## config.mk

```make
export PLATFORM = asap7
export DESIGN_NAME = display_mode_ctrl
export DESIGN_NICKNAME = d
export VERILOG_FILES = /design/src/rtl/display_mode_ctrl.sv
export SDC_FILE = /design/constraint.sdc
export NUM_CORES = 1
export LEC_CHECK = 0
export ABC_AREA = 1
export BUFFER_PORTS_ARGS = -buffer_cell BUFx2_ASAP7_75t_R
export CAP_MARGIN = 15
export CORE_UTILIZATION = 55
export CORNER = TC
export DETAILED_ROUTE_END_ITERATION = 8
export PLACE_DENSITY_LB_ADDON = 0.3
export SETUP_SLACK_MARGIN = 2.0
export SYNTH_ARGS = -nofsm -noshare
export SYNTH_HDL_FRONTEND = slang
export SYNTH_SLANG_ARGS = --single-unit
```

## constraint.sdc

```tcl
# times in ps, capacitances in fF
create_clock -name vga_clk -period 869 [get_ports vga_clk]
set_clock_uncertainty 10 [all_clocks]
set_input_delay 130.35 -clock vga_clk [delete_from_list [all_inputs] [get_ports vga_clk]]
set_output_delay 130.35 -clock vga_clk [all_outputs]
set_load 2 [all_outputs]
```

## src/rtl/display_mode_ctrl.sv

```systemverilog
// Frame-synchronous source scheduler for the 1280x720 display: queues key requests,
// switches mode_sel only on frame_start and blanks for BLANK_FRAMES frames afterwards.
module display_mode_ctrl #(
  parameter int NUM_MODES    = 4,
  parameter int MODE_W       = 2,
  parameter int AUTO_FRAMES  = 120,
  parameter int BLANK_FRAMES = 1
) (
  input  logic              vga_clk,
  input  logic              sys_rst,
  input  logic              frame_start,
  input  logic              key_next,
  input  logic              key_prev,
  input  logic              key_auto,
  output logic [MODE_W-1:0] mode_sel,
  output logic              blank,
  output logic              pending,
  output logic              auto_en,
  output logic              switch_done
);

  localparam int AUTO_W = (AUTO_FRAMES > 1) ? $clog2(AUTO_FRAMES) : 1;

  localparam logic [1:0] S_SHOW  = 2'd0;
  localparam logic [1:0] S_PEND  = 2'd1;
  localparam logic [1:0] S_BLANK = 2'd2;

  localparam logic [AUTO_W-1:0] AUTO_LAST  = AUTO_W'(AUTO_FRAMES - 1);
  localparam logic [MODE_W-1:0] MODE_LAST  = MODE_W'(NUM_MODES - 1);
  localparam logic [3:0]        BLANK_INIT = 4'(BLANK_FRAMES);

  logic [1:0]        state;
  logic [MODE_W-1:0] target;
  logic [MODE_W-1:0] base;
  logic [MODE_W-1:0] req_target;
  logic [AUTO_W-1:0] auto_cnt;
  logic [3:0]        blank_cnt;
  logic              manual_key;
  logic              manual_req;
  logic              auto_step;
  logic              req;

  // NOTE: every always_comb output gets a value on every path, so no latch is inferred.
  always_comb begin
    manual_key = key_next | key_prev;
    manual_req = key_next ^ key_prev;
    // A manual key or a slideshow toggle in the same cycle suppresses the slideshow step.
    auto_step  = auto_en && !key_auto && !manual_key && (state == S_SHOW) &&
                 frame_start && (auto_cnt == AUTO_LAST);
    req        = manual_req | auto_step;
    base       = pending ? target : mode_sel;
    if (key_prev && !key_next) begin
      req_target = (base == '0) ? MODE_LAST : base - 1'b1;
    end else begin
      req_target = (base == MODE_LAST) ? '0 : base + 1'b1;
    end
  end

  // NOTE: sequential state uses non-blocking assignments; a later assignment in this
  // block overrides an earlier default for the same edge.
  always_ff @(posedge vga_clk or posedge sys_rst) begin
    if (sys_rst) begin
      state       <= S_SHOW;
      target      <= '0;
      mode_sel    <= '0;
      blank       <= 1'b0;
      pending     <= 1'b0;
      auto_en     <= 1'b0;
      switch_done <= 1'b0;
      auto_cnt    <= '0;
      blank_cnt   <= '0;
    end else begin
      switch_done <= 1'b0;

      if (key_auto) begin
        auto_en <= !auto_en;
      end

      if ((key_auto && auto_en) || manual_key || auto_step) begin
        auto_cnt <= '0;
      end else if (auto_en && (state == S_SHOW) && frame_start) begin
        auto_cnt <= auto_cnt + 1'b1;
      end

      if (req) begin
        target  <= req_target;
        pending <= 1'b1;
      end

      case (state)
        S_SHOW: begin
          if (req) begin
            state <= S_PEND;
          end
        end

        // A request landing on the same frame_start keeps the change queued one more frame.
        S_PEND: begin
          if (frame_start && !req) begin
            pending <= 1'b0;
            if (target == mode_sel) begin
              state <= S_SHOW;
            end else begin
              mode_sel <= target;
              if (BLANK_FRAMES > 0) begin
                blank     <= 1'b1;
                blank_cnt <= BLANK_INIT;
                state     <= S_BLANK;
              end else begin
                switch_done <= 1'b1;
                auto_cnt    <= '0;
                state       <= S_SHOW;
              end
            end
          end
        end

        S_BLANK: begin
          if (frame_start) begin
            if (blank_cnt <= 4'd1) begin
              blank       <= 1'b0;
              blank_cnt   <= 4'd0;
              switch_done <= 1'b1;
              auto_cnt    <= '0;
              state       <= (pending || req) ? S_PEND : S_SHOW;
            end else begin
              blank_cnt <= blank_cnt - 4'd1;
            end
          end
        end

        default: state <= S_SHOW;
      endcase
    end
  end

endmodule

```

==> results of run 1 <==
==> path summary, 6_finish.rpt <==
kind                                     startpoint                       end  depth (start not counted)
max                               pending$_DFF_PP0_                   pending                          2
min                        blank_cnt[3]$_DFFE_PP0P_  blank_cnt[3]$_DFFE_PP0P_                          1
max reg2reg                    state[1]$_DFFE_PP0P_  blank_cnt[2]$_DFFE_PP0P_                          7
min reg2reg                blank_cnt[3]$_DFFE_PP0P_  blank_cnt[3]$_DFFE_PP0P_                          1
max in group asynchronous                   sys_rst  blank_cnt[0]$_DFFE_PP0P_                          2
min in group asynchronous                   sys_rst     auto_cnt[6]$_DFF_PP0_                          2
==> worst max-delay path: cells and delay by family (launching register included) <==
kind,cells,cell delay [ps]
flops,1,88
buf+inv,2,40
==> layer usage <==
metal / vias to the layer above / track usage (%)
M1: 491 / -
M2: 672 / 14.7
M3: 54 / 12.3
M4: 7 / 1.79
M5: 0 / 1.79
M6: 0 / 0
M7: - / 0
==> sequential cells by signal, indices dropped and copies added (netlist names) <==
name	flops
auto_en	1
blank_cnt	4
mode_sel	2
auto_cnt	7
state	2
blank	1
target	2
switch_done	1
pending	1
==> final cells by class <==
class	count	area share [%]
Clock buffer	4	1.87
Inverter	27	5.55
Multi-Input combinational cell	92	44.3
Sequential cell	21	35.2
Tap cell	42	5.42
Tie cell	21	4.06
Timing Repair Buffer	11	3.55
==> metrics by stage <==
stage | worst slack, ps | utilization [%] | hold WS (ps)
after floorplan | 550 | - | 42.7
after global placement | 512 | 66.4 | 45.2
after detailed placement | 507 | 66.4 | 45.4
after CTS | 551 | 67.7 | 43.6
after global routing | 547 | 67.7 | 47.1
final | 553 | 67.7 | 43.3
==> cell usage in the layout (no fill, tap or decap), types with 2 or more instances in the layout <==
| cell type | Yosys | final |
|---|---|---|
| OR3x1 | 2 | 2 |
| OR2x2 | 2 | 2 |
| NAND2x1 | 15 | 15 |
| DFFASRHQNx1 | 21 | 21 |
| BUFx2 | 0 | 14 |
| NOR2x1 | 13 | 13 |
| TIEHIx1 | 1 | 21 |
| OAI21x1 | 17 | 17 |
| AOI21x1 | 5 | 5 |
| AND2x2 | 3 | 3 |
| XOR2x2 | 5 | 5 |
| AND3x1 | 7 | 7 |
| INVx1 | 25 | 25 |
| OA21x2 | 4 | 4 |
| XNOR2x2 | 2 | 2 |
| NAND2x2 | 3 | 3 |
| AO21x1 | 7 | 7 |
==> power by group through the flow <==
stage | sequential (mW) | combinational (mW) | clock (mW)
2_1_floorplan | 0.0412 | 0.0598 | 0
3_3_place_gp | 0.0421 | 0.0668 | 0
3_5_place_dp | 0.0424 | 0.0679 | 0
4_1_cts | 0.0415 | 0.0682 | 0.0175
5_1_grt | 0.0420 | 0.0713 | 0.0183
6_report | 0.0413 | 0.0678 | 0.0172
==> cells by family after synthesis <==
group                     after synthesis  share of synthesized area (%)
and+or+nand+nor                        51                           26.6
AOI/OAI and AO/OA                      34                           19.5
buffers and inverters                  27                           6.51
DFF                                    21                           41.3
xor gates and xnor gates                7                           5.82
other                                   1                          0.227
==> impl_results.md, run 1 <==
- Clk pin slew, worst setup/hold paths: 37 ps
- Max_cap viols: 0
- CTS tree: done
- Root buffer cell: BUFx2
- CP startpoint kind: flip-flop
- Drt pass-1 iters: 2
- Worst-margin pin slew: 180 ps
- Reg power frac: 32.7%
- RSZ-0062 raised after global routing: false
- DP Area: 22.2 µm²
- Cell variety after synth: 25
- Synth area leader: DFFASRHQNx1
- Share of post-route cells with drive strength above 1: 22.7%
- Max VDD drop: 0.00271 V
- Die area: 62.7 µm²
- Port bufs: 11
- Vias per cell: 5.61
- Register area: 7.96 µm²
- Initial core utilization: 57.8%
- Crit path max fanout: 6
- Asr flop ratio synth: 100%
- Leading cell type by number of instances after synthesis: INVx1
- Num CTS Buffers: 3
- Synth top area cells: DFFASRHQNx1 (41%), OAI21x1 (10%), NAND2x1 (6.8%)
- Finish-stage setup viols: 0
- YS warnings: 1
- Post-synth top flop: DFFASRHQNx1
- Layout Cells excl Fill: 218
- Psw: 0.0569 mW
- DRC violation total after the first TritonRoute iteration: 12
- H-Tree Depth: 1
- Core region area: 33.4 µm²
- CP required: 729 ps
- Top Layer Used: M5
- First-pass GRT wire length: 497 µm
- Die Ht: 7.92 µm
- Vias in the first global route: 1217
- Postcts setup bufs: 0
- Clk sinks: 21
- WL M4: 20 µm
- CP peak stage delay: 88 ps
- Top-area cell type share of the netlist area: 41.3%
- Post-Synthesis Cells: 141
- Max-slew violations: 0
- Drt drc: 0
- Syn avg cell area: 0.137 µm²
- Min Tclk post-route: 316 ps
- Grt ovf: 0
- Worst Hold Class: reg -> reg
- Capturing element type of the critical path: output port
- Later-pin clock latency in the skew report: 48 ps
- Int Power: 0.0694 mW
- Fmax: 3160 MHz
- Overall Power: 0.126 mW
- Placed Cells: 214
- Gr usage total: 6.22%
- Maximum number of pins on one net before global-route repair: 22
- Post-CTS Resized: 0
- M3 Wirelength: 141 µm
- Area occupied by multi-input gates: 10.0 µm²
- Most instantiated cells after synthesis: INVx1 (25), DFFASRHQNx1 (21), OAI21x1 (17)
- PD cells: 5590 nW/µm²
- Comb pwr share: 53.7%
- Die width: 7.92 µm
- Switching Fraction: 45.1%
- Final Hold Vio Count: 0
- R2R Setup Slk: 565 ps
- Post-CTS Hold Fix Bufs: 0
- Via Count: 1224
- Clock Power Share: 13.6%
- Design Area, Final: 22.6 µm²
- Crit Path Class: reg -> out
- Synth Register Bits: 21
- WL final: 284 µm
- Clock Tree Buf Depth: 2
- Synth-to-layout area growth: 17.2%
- Nets: 183
- Final HPWL from detailed placement: 232 µm
- Core Rows: 21
- Crit path cell chain: INVx1, BUFx2
- DRT M2 WL: 114 µm
- Filler instances: 172
- CP max stage cell: DFFASRHQNx1
- Crit path DAT: 176 ps
- Final ANT Viol Nets: 0
- Final Wtd Congestion: 0.485
- Lkg Pwr: 13.9 nW
- Mapped Area: 19.3 µm²
- # IOs: 12
- Slew headroom: 43.7%
- Final Cycle Share: 36.4%
- Status: complete, no violations
- ANT cells: 0
- Sequential-to-total area share from yosys stat: 41.3%
- TNS Setup: 0 ps
- Post-DR wirelength/cell: 1.30 µm
(Power assumes the default switching activity.)
==> run 2: changes to the inputs <==
--- a/config.mk
+++ b/config.mk
@@ -8,7 +8,7 @@
 export ABC_AREA = 1
 export BUFFER_PORTS_ARGS = -buffer_cell BUFx2_ASAP7_75t_R
 export CAP_MARGIN = 15
-export CORE_UTILIZATION = 55
+export CORE_UTILIZATION = 53
 export CORNER = TC
 export DETAILED_ROUTE_END_ITERATION = 8
 export PLACE_DENSITY_LB_ADDON = 0.3
==> constraint.sdc (replaced) <==
# times in ps, capacitances in fF
create_clock -name vga_clk -period 280 [get_ports vga_clk]
set_clock_uncertainty 10 [all_clocks]
set_input_delay 42 -clock vga_clk [delete_from_list [all_inputs] [get_ports vga_clk]]
set_output_delay 42 -clock vga_clk [all_outputs]
set_load 2 [all_outputs]
==> impl_results.md, run 2 (synthesized netlist as in run 1, its figures left out) <==
- Core region area: 35.6 µm² (was 33.4 µm²)
- Root buffer cell: BUFx2 (unchanged)
- Gr usage total: 6.36% (was 6.22%)
- Clk pin slew, worst setup/hold paths: 36 ps (was 37 ps)
- Die area: 64.5 µm² (was 62.7 µm²)
- Drt pass-1 iters: 2 (unchanged)
- R2R depth: 6 (was 7)
- Status: complete, no violations (unchanged)
- Most common cell after layout, fill and taps aside: INVx1 (unchanged)
- Nets: 198 (was 183)
- WL M4: 14 µm (was 20 µm)
- Capturing element type of the critical path: flip-flop (was output port)
- RSZ-0062 raised after global routing: false (unchanged)
- WL final: 317 µm (was 284 µm)
- Min Tclk post-route: 271 ps
- Design Area, Final: 23.8 µm² (was 22.6 µm²)
- Synth-to-layout area growth: 23.7% (was 17.2%)
- Max-slew violations: 0 (unchanged)
- Lkg Pwr: 15.9 nW (was 13.9 nW)
- Area occupied by multi-input gates: 10.0 µm² (unchanged)
- Vias in the first global route: 1296 (was 1217)
- Filler instances: 178 (was 172)
- Drt drc: 0 (unchanged)
- Die width: 8.03 µm (was 7.92 µm)
- Die Ht: 8.03 µm (was 7.92 µm)
- DP Area: 23.2 µm² (was 22.2 µm²)
- CTS tree: done (unchanged)
- PD cells: 17200 nW/µm² (was 5590 nW/µm²)
- Crit path DAT: 293 ps (was 176 ps)
- Commonest non-fill, non-tap cells in the layout: INVx1 (25), DFFASRHQNx1 (21), TIEHIx1 (21) (unchanged)
- M3 Wirelength: 172 µm (was 141 µm)
- Fmax: 3690 MHz
- DRT M2 WL: 119 µm (was 114 µm)
- # IOs: 12 (unchanged)
- Largest regs: auto_cnt x7, blank_cnt x4 (unchanged)
- CP startpoint kind: flip-flop (unchanged)
- Final ANT Viol Nets: 0 (unchanged)
- Maximum number of pins on one net before global-route repair: 22 (unchanged)
- Largest Register: auto_cnt (unchanged)
- Final HPWL from detailed placement: 254 µm (was 232 µm)
- Vias per cell: 5.53 (was 5.61)
- Later-pin clock latency in the skew report: 48 ps (about the same)
- Final Wtd Congestion: 0.459 (was 0.485)
- Share of post-route cells with drive strength above 1: 28.8% (was 22.7%)
- Max reg flops: 7 (unchanged)
- Core Rows: 22 (was 21)
- Post-DR wirelength/cell: 1.35 µm (was 1.30 µm)
- Postcts setup bufs: 0 (unchanged)
- Worst-margin pin slew: 184 ps (was 180 ps)
- Grt ovf: 0 (unchanged)
- Max_cap viols: 0 (unchanged)
- Placed Cells: 227 (was 214)
- Finish-stage setup viols: 0 (unchanged)
- Clk sinks: 21 (unchanged)
- Final Cycle Share: 96.8%
- H-Tree Depth: 1 (unchanged)
- Crit path max fanout: 5 (was 6)
- Post-CTS Hold Fix Bufs: 0 (unchanged)
- DRC violation total after the first TritonRoute iteration: 12 (unchanged)
- Initial core utilization: 54.1% (was 57.8%)
- Hold Path Stages: 2 (was 1)
- Final Hold Vio Count: 0 (unchanged)
- Worst Hold Class: in -> reg (was reg -> reg)
- Register area: 7.96 µm² (unchanged)
- Crit Path Class: reg -> reg (was reg -> out)
- Max VDD drop: 0.00414 V (was 0.00271 V)
- Slew headroom: 42.5% (was 43.7%)
- Layout Cells excl Fill: 235 (was 218)
- ANT cells: 0 (unchanged)
- CP required: 302 ps (was 729 ps)
- Num CTS Buffers: 3 (unchanged)
- Post-CTS Resized: 0 (unchanged)
- Via Count: 1299 (was 1224)
- First-pass GRT wire length: 532 µm (was 497 µm)
- Clock Tree Buf Depth: 2 (unchanged)
- Port bufs: 11 (unchanged)
-- run 2: cell count changes in the layout (fill, tap and decap cells not counted) --
cell / previous run / this run
BUFx10: 1 / 0
BUFx2: 14 / 15
BUFx3: 0 / 15
-- run 2: final cells by class --
cell class	instances	area share [%]
clock buffer	4	1.22
inverter	27	5.26
multi-input combinational	92	42.0
sequential	21	33.4
tap	44	5.38
tie	21	3.85
timing repair buffer	26	8.87
-- run 2: metrics by stage --
step / hold slack (ps) / power (mW) / setup slack [ps] / utilization (%) / setup TNS [ps]
after floorplan: 42.7 / 0.313 / -7.44 / - / -19.6
after global placement: 44.9 / 0.361 / 12.6 / 65.2 / 0
after detailed placement: 46.6 / 0.365 / 5.85 / 65.2 / 0
after CTS: 7.61 / 0.405 / 3.93 / 66.0 / 0
after global routing: 6.13 / 0.422 / 3.38 / 67.0 / 0
final: 7.59 / 0.409 / 9.07 / 67.0 / 0
-- run 2: layer usage --
metal	vias to the layer above	track usage, %	share of wire (%)
M1	521	-	-
M2	720	12.7	38
M3	47	14.0	54
M4	11	1.51	4.4
M5	0	2.58	3.2
M6	0	0	0
M7	-	0	0
-- run 2: worst max-delay path: stages (launching register included) --
cell and delay (ps):
DFFASRHQNx1 86, INVx1 23, AND3x1 23, AO21x1 27
AO21x1 30, INVx1 24, AND3x1 30
-- run 2: worst paths after layout --
path | startpoint | end | slack (ps)
hold reg to reg | blank_cnt[3]$_DFFE_PP0P_ | blank_cnt[3]$_DFFE_PP0P_ | 44
min in group asynchronous | sys_rst | target[1]$_DFFE_PP0P_ | 24
setup / recovery | state[1]$_DFFE_PP0P_ | auto_cnt[3]$_DFF_PP0_ | 9
hold / removal | key_auto | auto_en$_DFFE_PP0P_ | 8
max in group asynchronous | sys_rst | auto_cnt[1]$_DFF_PP0_ | 204
setup reg to reg | state[1]$_DFFE_PP0P_ | auto_cnt[3]$_DFF_PP0_ | 9
-- run 2: where the power goes --
part	total, mW	switching [mW]	internal [mW]
Sequential	0.126	0.0283	0.0974
Clock	0.0420	0.0274	0.0146
Combinational	0.241	0.128	0.113
Total	0.409	0.184	0.225
==> run 3: changes to the inputs <==
--- a/config.mk
+++ b/config.mk
@@ -11,8 +11,8 @@
 export CORE_UTILIZATION = 53
 export CORNER = TC
 export DETAILED_ROUTE_END_ITERATION = 8
-export PLACE_DENSITY_LB_ADDON = 0.3
-export SETUP_SLACK_MARGIN = 2.0
+export PLACE_DENSITY = 0.81
+export SETUP_SLACK_MARGIN = 5.0
 export SYNTH_ARGS = -nofsm -noshare
 export SYNTH_HDL_FRONTEND = slang
 export SYNTH_SLANG_ARGS = --single-unit
==> impl_results.md, run 3 (synthesized netlist as in run 1, its figures left out) <==
- Slew headroom: 44.4% (was 42.5%)
- Core region area: 35.6 µm² (unchanged)
- Initial core utilization: 54.1% (unchanged)
- Core Rows: 22 (unchanged)
- ANT cells: 0 (unchanged)
- Largest Register: auto_cnt (unchanged)
- Vias in the first global route: 1262 (was 1296)
- First-pass GRT wire length: 530 µm (was 532 µm)
- Final Hold Vio Count: 0 (unchanged)
- Design Area, Final: 23.7 µm² (was 23.8 µm²)
- Fmax: 3650 MHz (was 3690 MHz)
- Final hold slack: 9.80 ps (was 7.59 ps)
- DP Area: 23.1 µm² (was 23.2 µm²)
- Nets: 196 (was 198)
- Crit path cell chain: NAND2x2, NOR3x2, AOI21x1, BUFx3, AOI21x1, OAI21x1, INVx1, OAI21x1 (was INVx1, AND3x1, AO21x1, AO21x1, INVx1, AND3x1)
- Final ANT Viol Nets: 0 (unchanged)
- Min Tclk post-route: 274 ps (was 271 ps)
- DRC violation total after the first TritonRoute iteration: 30 (was 12)
- H-Tree Depth: 1 (unchanged)
- Post-DR wirelength/cell: 1.31 µm (was 1.35 µm)
- RSZ-0062 raised after global routing: true (was false)
- Die width: 8.03 µm (unchanged)
- Max-slew violations: 0 (unchanged)
- Vias per cell: 5.52 (was 5.53)
- CP max stage cell: DFFASRHQNx1 (unchanged)
- Final Wtd Congestion: 0.491 (was 0.459)
- TNS Setup: 0 ps (unchanged)
- Area occupied by multi-input gates: 10.0 µm² (unchanged)
- Overall Power: 0.406 mW (was 0.409 mW)
- WL final: 306 µm (was 317 µm)
- Comb pwr share: 59.5% (was 59.0%)
- Reg power frac: 30.5% (was 30.7%)
- Max reg flops: 7 (unchanged)
- Grt ovf: 0 (unchanged)
- Lkg Pwr: 15.5 nW (was 15.9 nW)
- Crit path DAT: 298 ps (was 293 ps)
- Psw: 0.181 mW (was 0.184 mW)
- Post-CTS Resized: 0 (unchanged)
- Crit path max fanout: 6 (was 5)
- Clk pin slew, worst setup/hold paths: 36 ps (about the same)
- Num CTS Buffers: 3 (unchanged)
- Clock Tree Buf Depth: 2 (unchanged)
- Register area: 7.96 µm² (unchanged)
- Gr usage total: 6.26% (was 6.36%)
- Worst-margin pin slew: 178 ps (was 184 ps)
- PD cells: 17200 nW/µm² (about the same)
- # IOs: 12 (unchanged)
- Place WS: 3.10 ps (was 5.85 ps)
- Die area: 64.5 µm² (unchanged)
- Clock Power Share: 10.0% (was 10.3%)
- Status: complete, no violations (unchanged)
- Switching Fraction: 44.5% (was 44.9%)
- Commonest non-fill, non-tap cells in the layout: INVx1 (25), DFFASRHQNx1 (21), TIEHIx1 (21) (unchanged)
- Maximum number of pins on one net before global-route repair: 22 (unchanged)
- Setup slack after layout: 5.72 ps (was 9.07 ps)
- Post-CTS Hold Fix Bufs: 0 (unchanged)
- Int Power: 0.225 mW (about the same)
- Synth-to-layout area growth: 22.8% (was 23.7%)
- Port bufs: 11 (unchanged)
- Max VDD drop: 0.00450 V (was 0.00414 V)
- CP peak stage delay: 84 ps (was 86 ps)
- Final Cycle Share: 98.0% (was 96.8%)
- Drt pass-1 iters: 2 (unchanged)
- CTS tree: done (unchanged)
- Most common cell after layout, fill and taps aside: INVx1 (unchanged)
- Share of post-route cells with drive strength above 1: 28.0% (was 28.8%)
- Max_cap viols: 0 (unchanged)
- Worst Hold Class: in -> reg (unchanged)
- Via Count: 1286 (was 1299)
- Filler instances: 177 (was 178)
- Root buffer cell: BUFx2 (unchanged)
- Clk sinks: 21 (unchanged)
- CP required: 304 ps (was 302 ps)
- Die Ht: 8.03 µm (unchanged)
- Crit Path Class: reg -> reg (unchanged)
- Final HPWL from detailed placement: 245 µm (was 254 µm)
- Later-pin clock latency in the skew report: 47 ps (was 48 ps)
- CP startpoint kind: flip-flop (unchanged)
- Largest regs: auto_cnt x7, blank_cnt x4 (unchanged)
- Capturing element type of the critical path: flip-flop (unchanged)
- Finish-stage setup viols: 0 (unchanged)
- Drt drc: 0 (unchanged)
## run 3: cell count changes in the layout (fill, tap and decap cells not counted), sizes merged
cell | previous run | this run
BUF | 30 | 28
## run 3: worst paths after layout
path	start	end	slack [ps]	cells past startpoint
max reg2reg	state[1]$_DFFE_PP0P_	state[1]$_DFFE_PP0P_	6	8
min	key_auto	auto_en$_DFFE_PP0P_	10	2
min reg2reg	blank_cnt[3]$_DFFE_PP0P_	blank_cnt[3]$_DFFE_PP0P_	44	1
min in group asynchronous	sys_rst	target[1]$_DFFE_PP0P_	22	2
max in group asynchronous	sys_rst	blank_cnt[2]$_DFFE_PP0P_	205	2
max	state[1]$_DFFE_PP0P_	state[1]$_DFFE_PP0P_	6	8
## run 3: what timing repair did
action,4_1_cts,5_1_grt
endpoints found under the setup margin,1,9
pin swaps,1,4
setup buffers,0,3
## run 3: per-stage QoR
stage | util (%) | instances
2_1_floorplan | - | 161
3_3_place_gp | 64.9 | 226
3_5_place_dp | 64.9 | 226
4_1_cts | 65.7 | 230
5_1_grt | 66.5 | 233
6_report | 66.5 | 233
## run 3: routing by layer
layer	part of all wire, %	GRT usage [%]	wire length [µm]
M7	0	0	0
M6	0	0	0
M5	2.3	2.05	7
M4	6.2	1.89	19
M3	54	13.4	164
M2	38	13.1	115
## run 3: worst max-delay path: cells and delay by family (launching register included)
family | cells | cell delay [ps]
AOI/OAI and AO/OA | 4 | 72
and+or+nand+nor | 2 | 52
buffers and inverters | 2 | 40
DFF | 1 | 84
## run 3: power by group through the flow
stage | combinational (mW) | sequential, mW | clock, mW
2_1_floorplan | 0.185 | 0.128 | 0
3_3_place_gp | 0.238 | 0.125 | 0
3_5_place_dp | 0.240 | 0.126 | 0
4_1_cts | 0.241 | 0.124 | 0.0413
5_1_grt | 0.253 | 0.126 | 0.0435
6_report | 0.242 | 0.124 | 0.0407
## run 3: area by class of cell
type                            instances  share of cell area [%]
Multi-Input combinational cell         92                    42.3
Sequential cell                        21                    33.6
Timing Repair Buffer                   24                    8.19
Tap cell                               44                    5.42
Inverter                               27                    5.30
Tie cell                               21                    3.88
Clock buffer                            4                    1.23
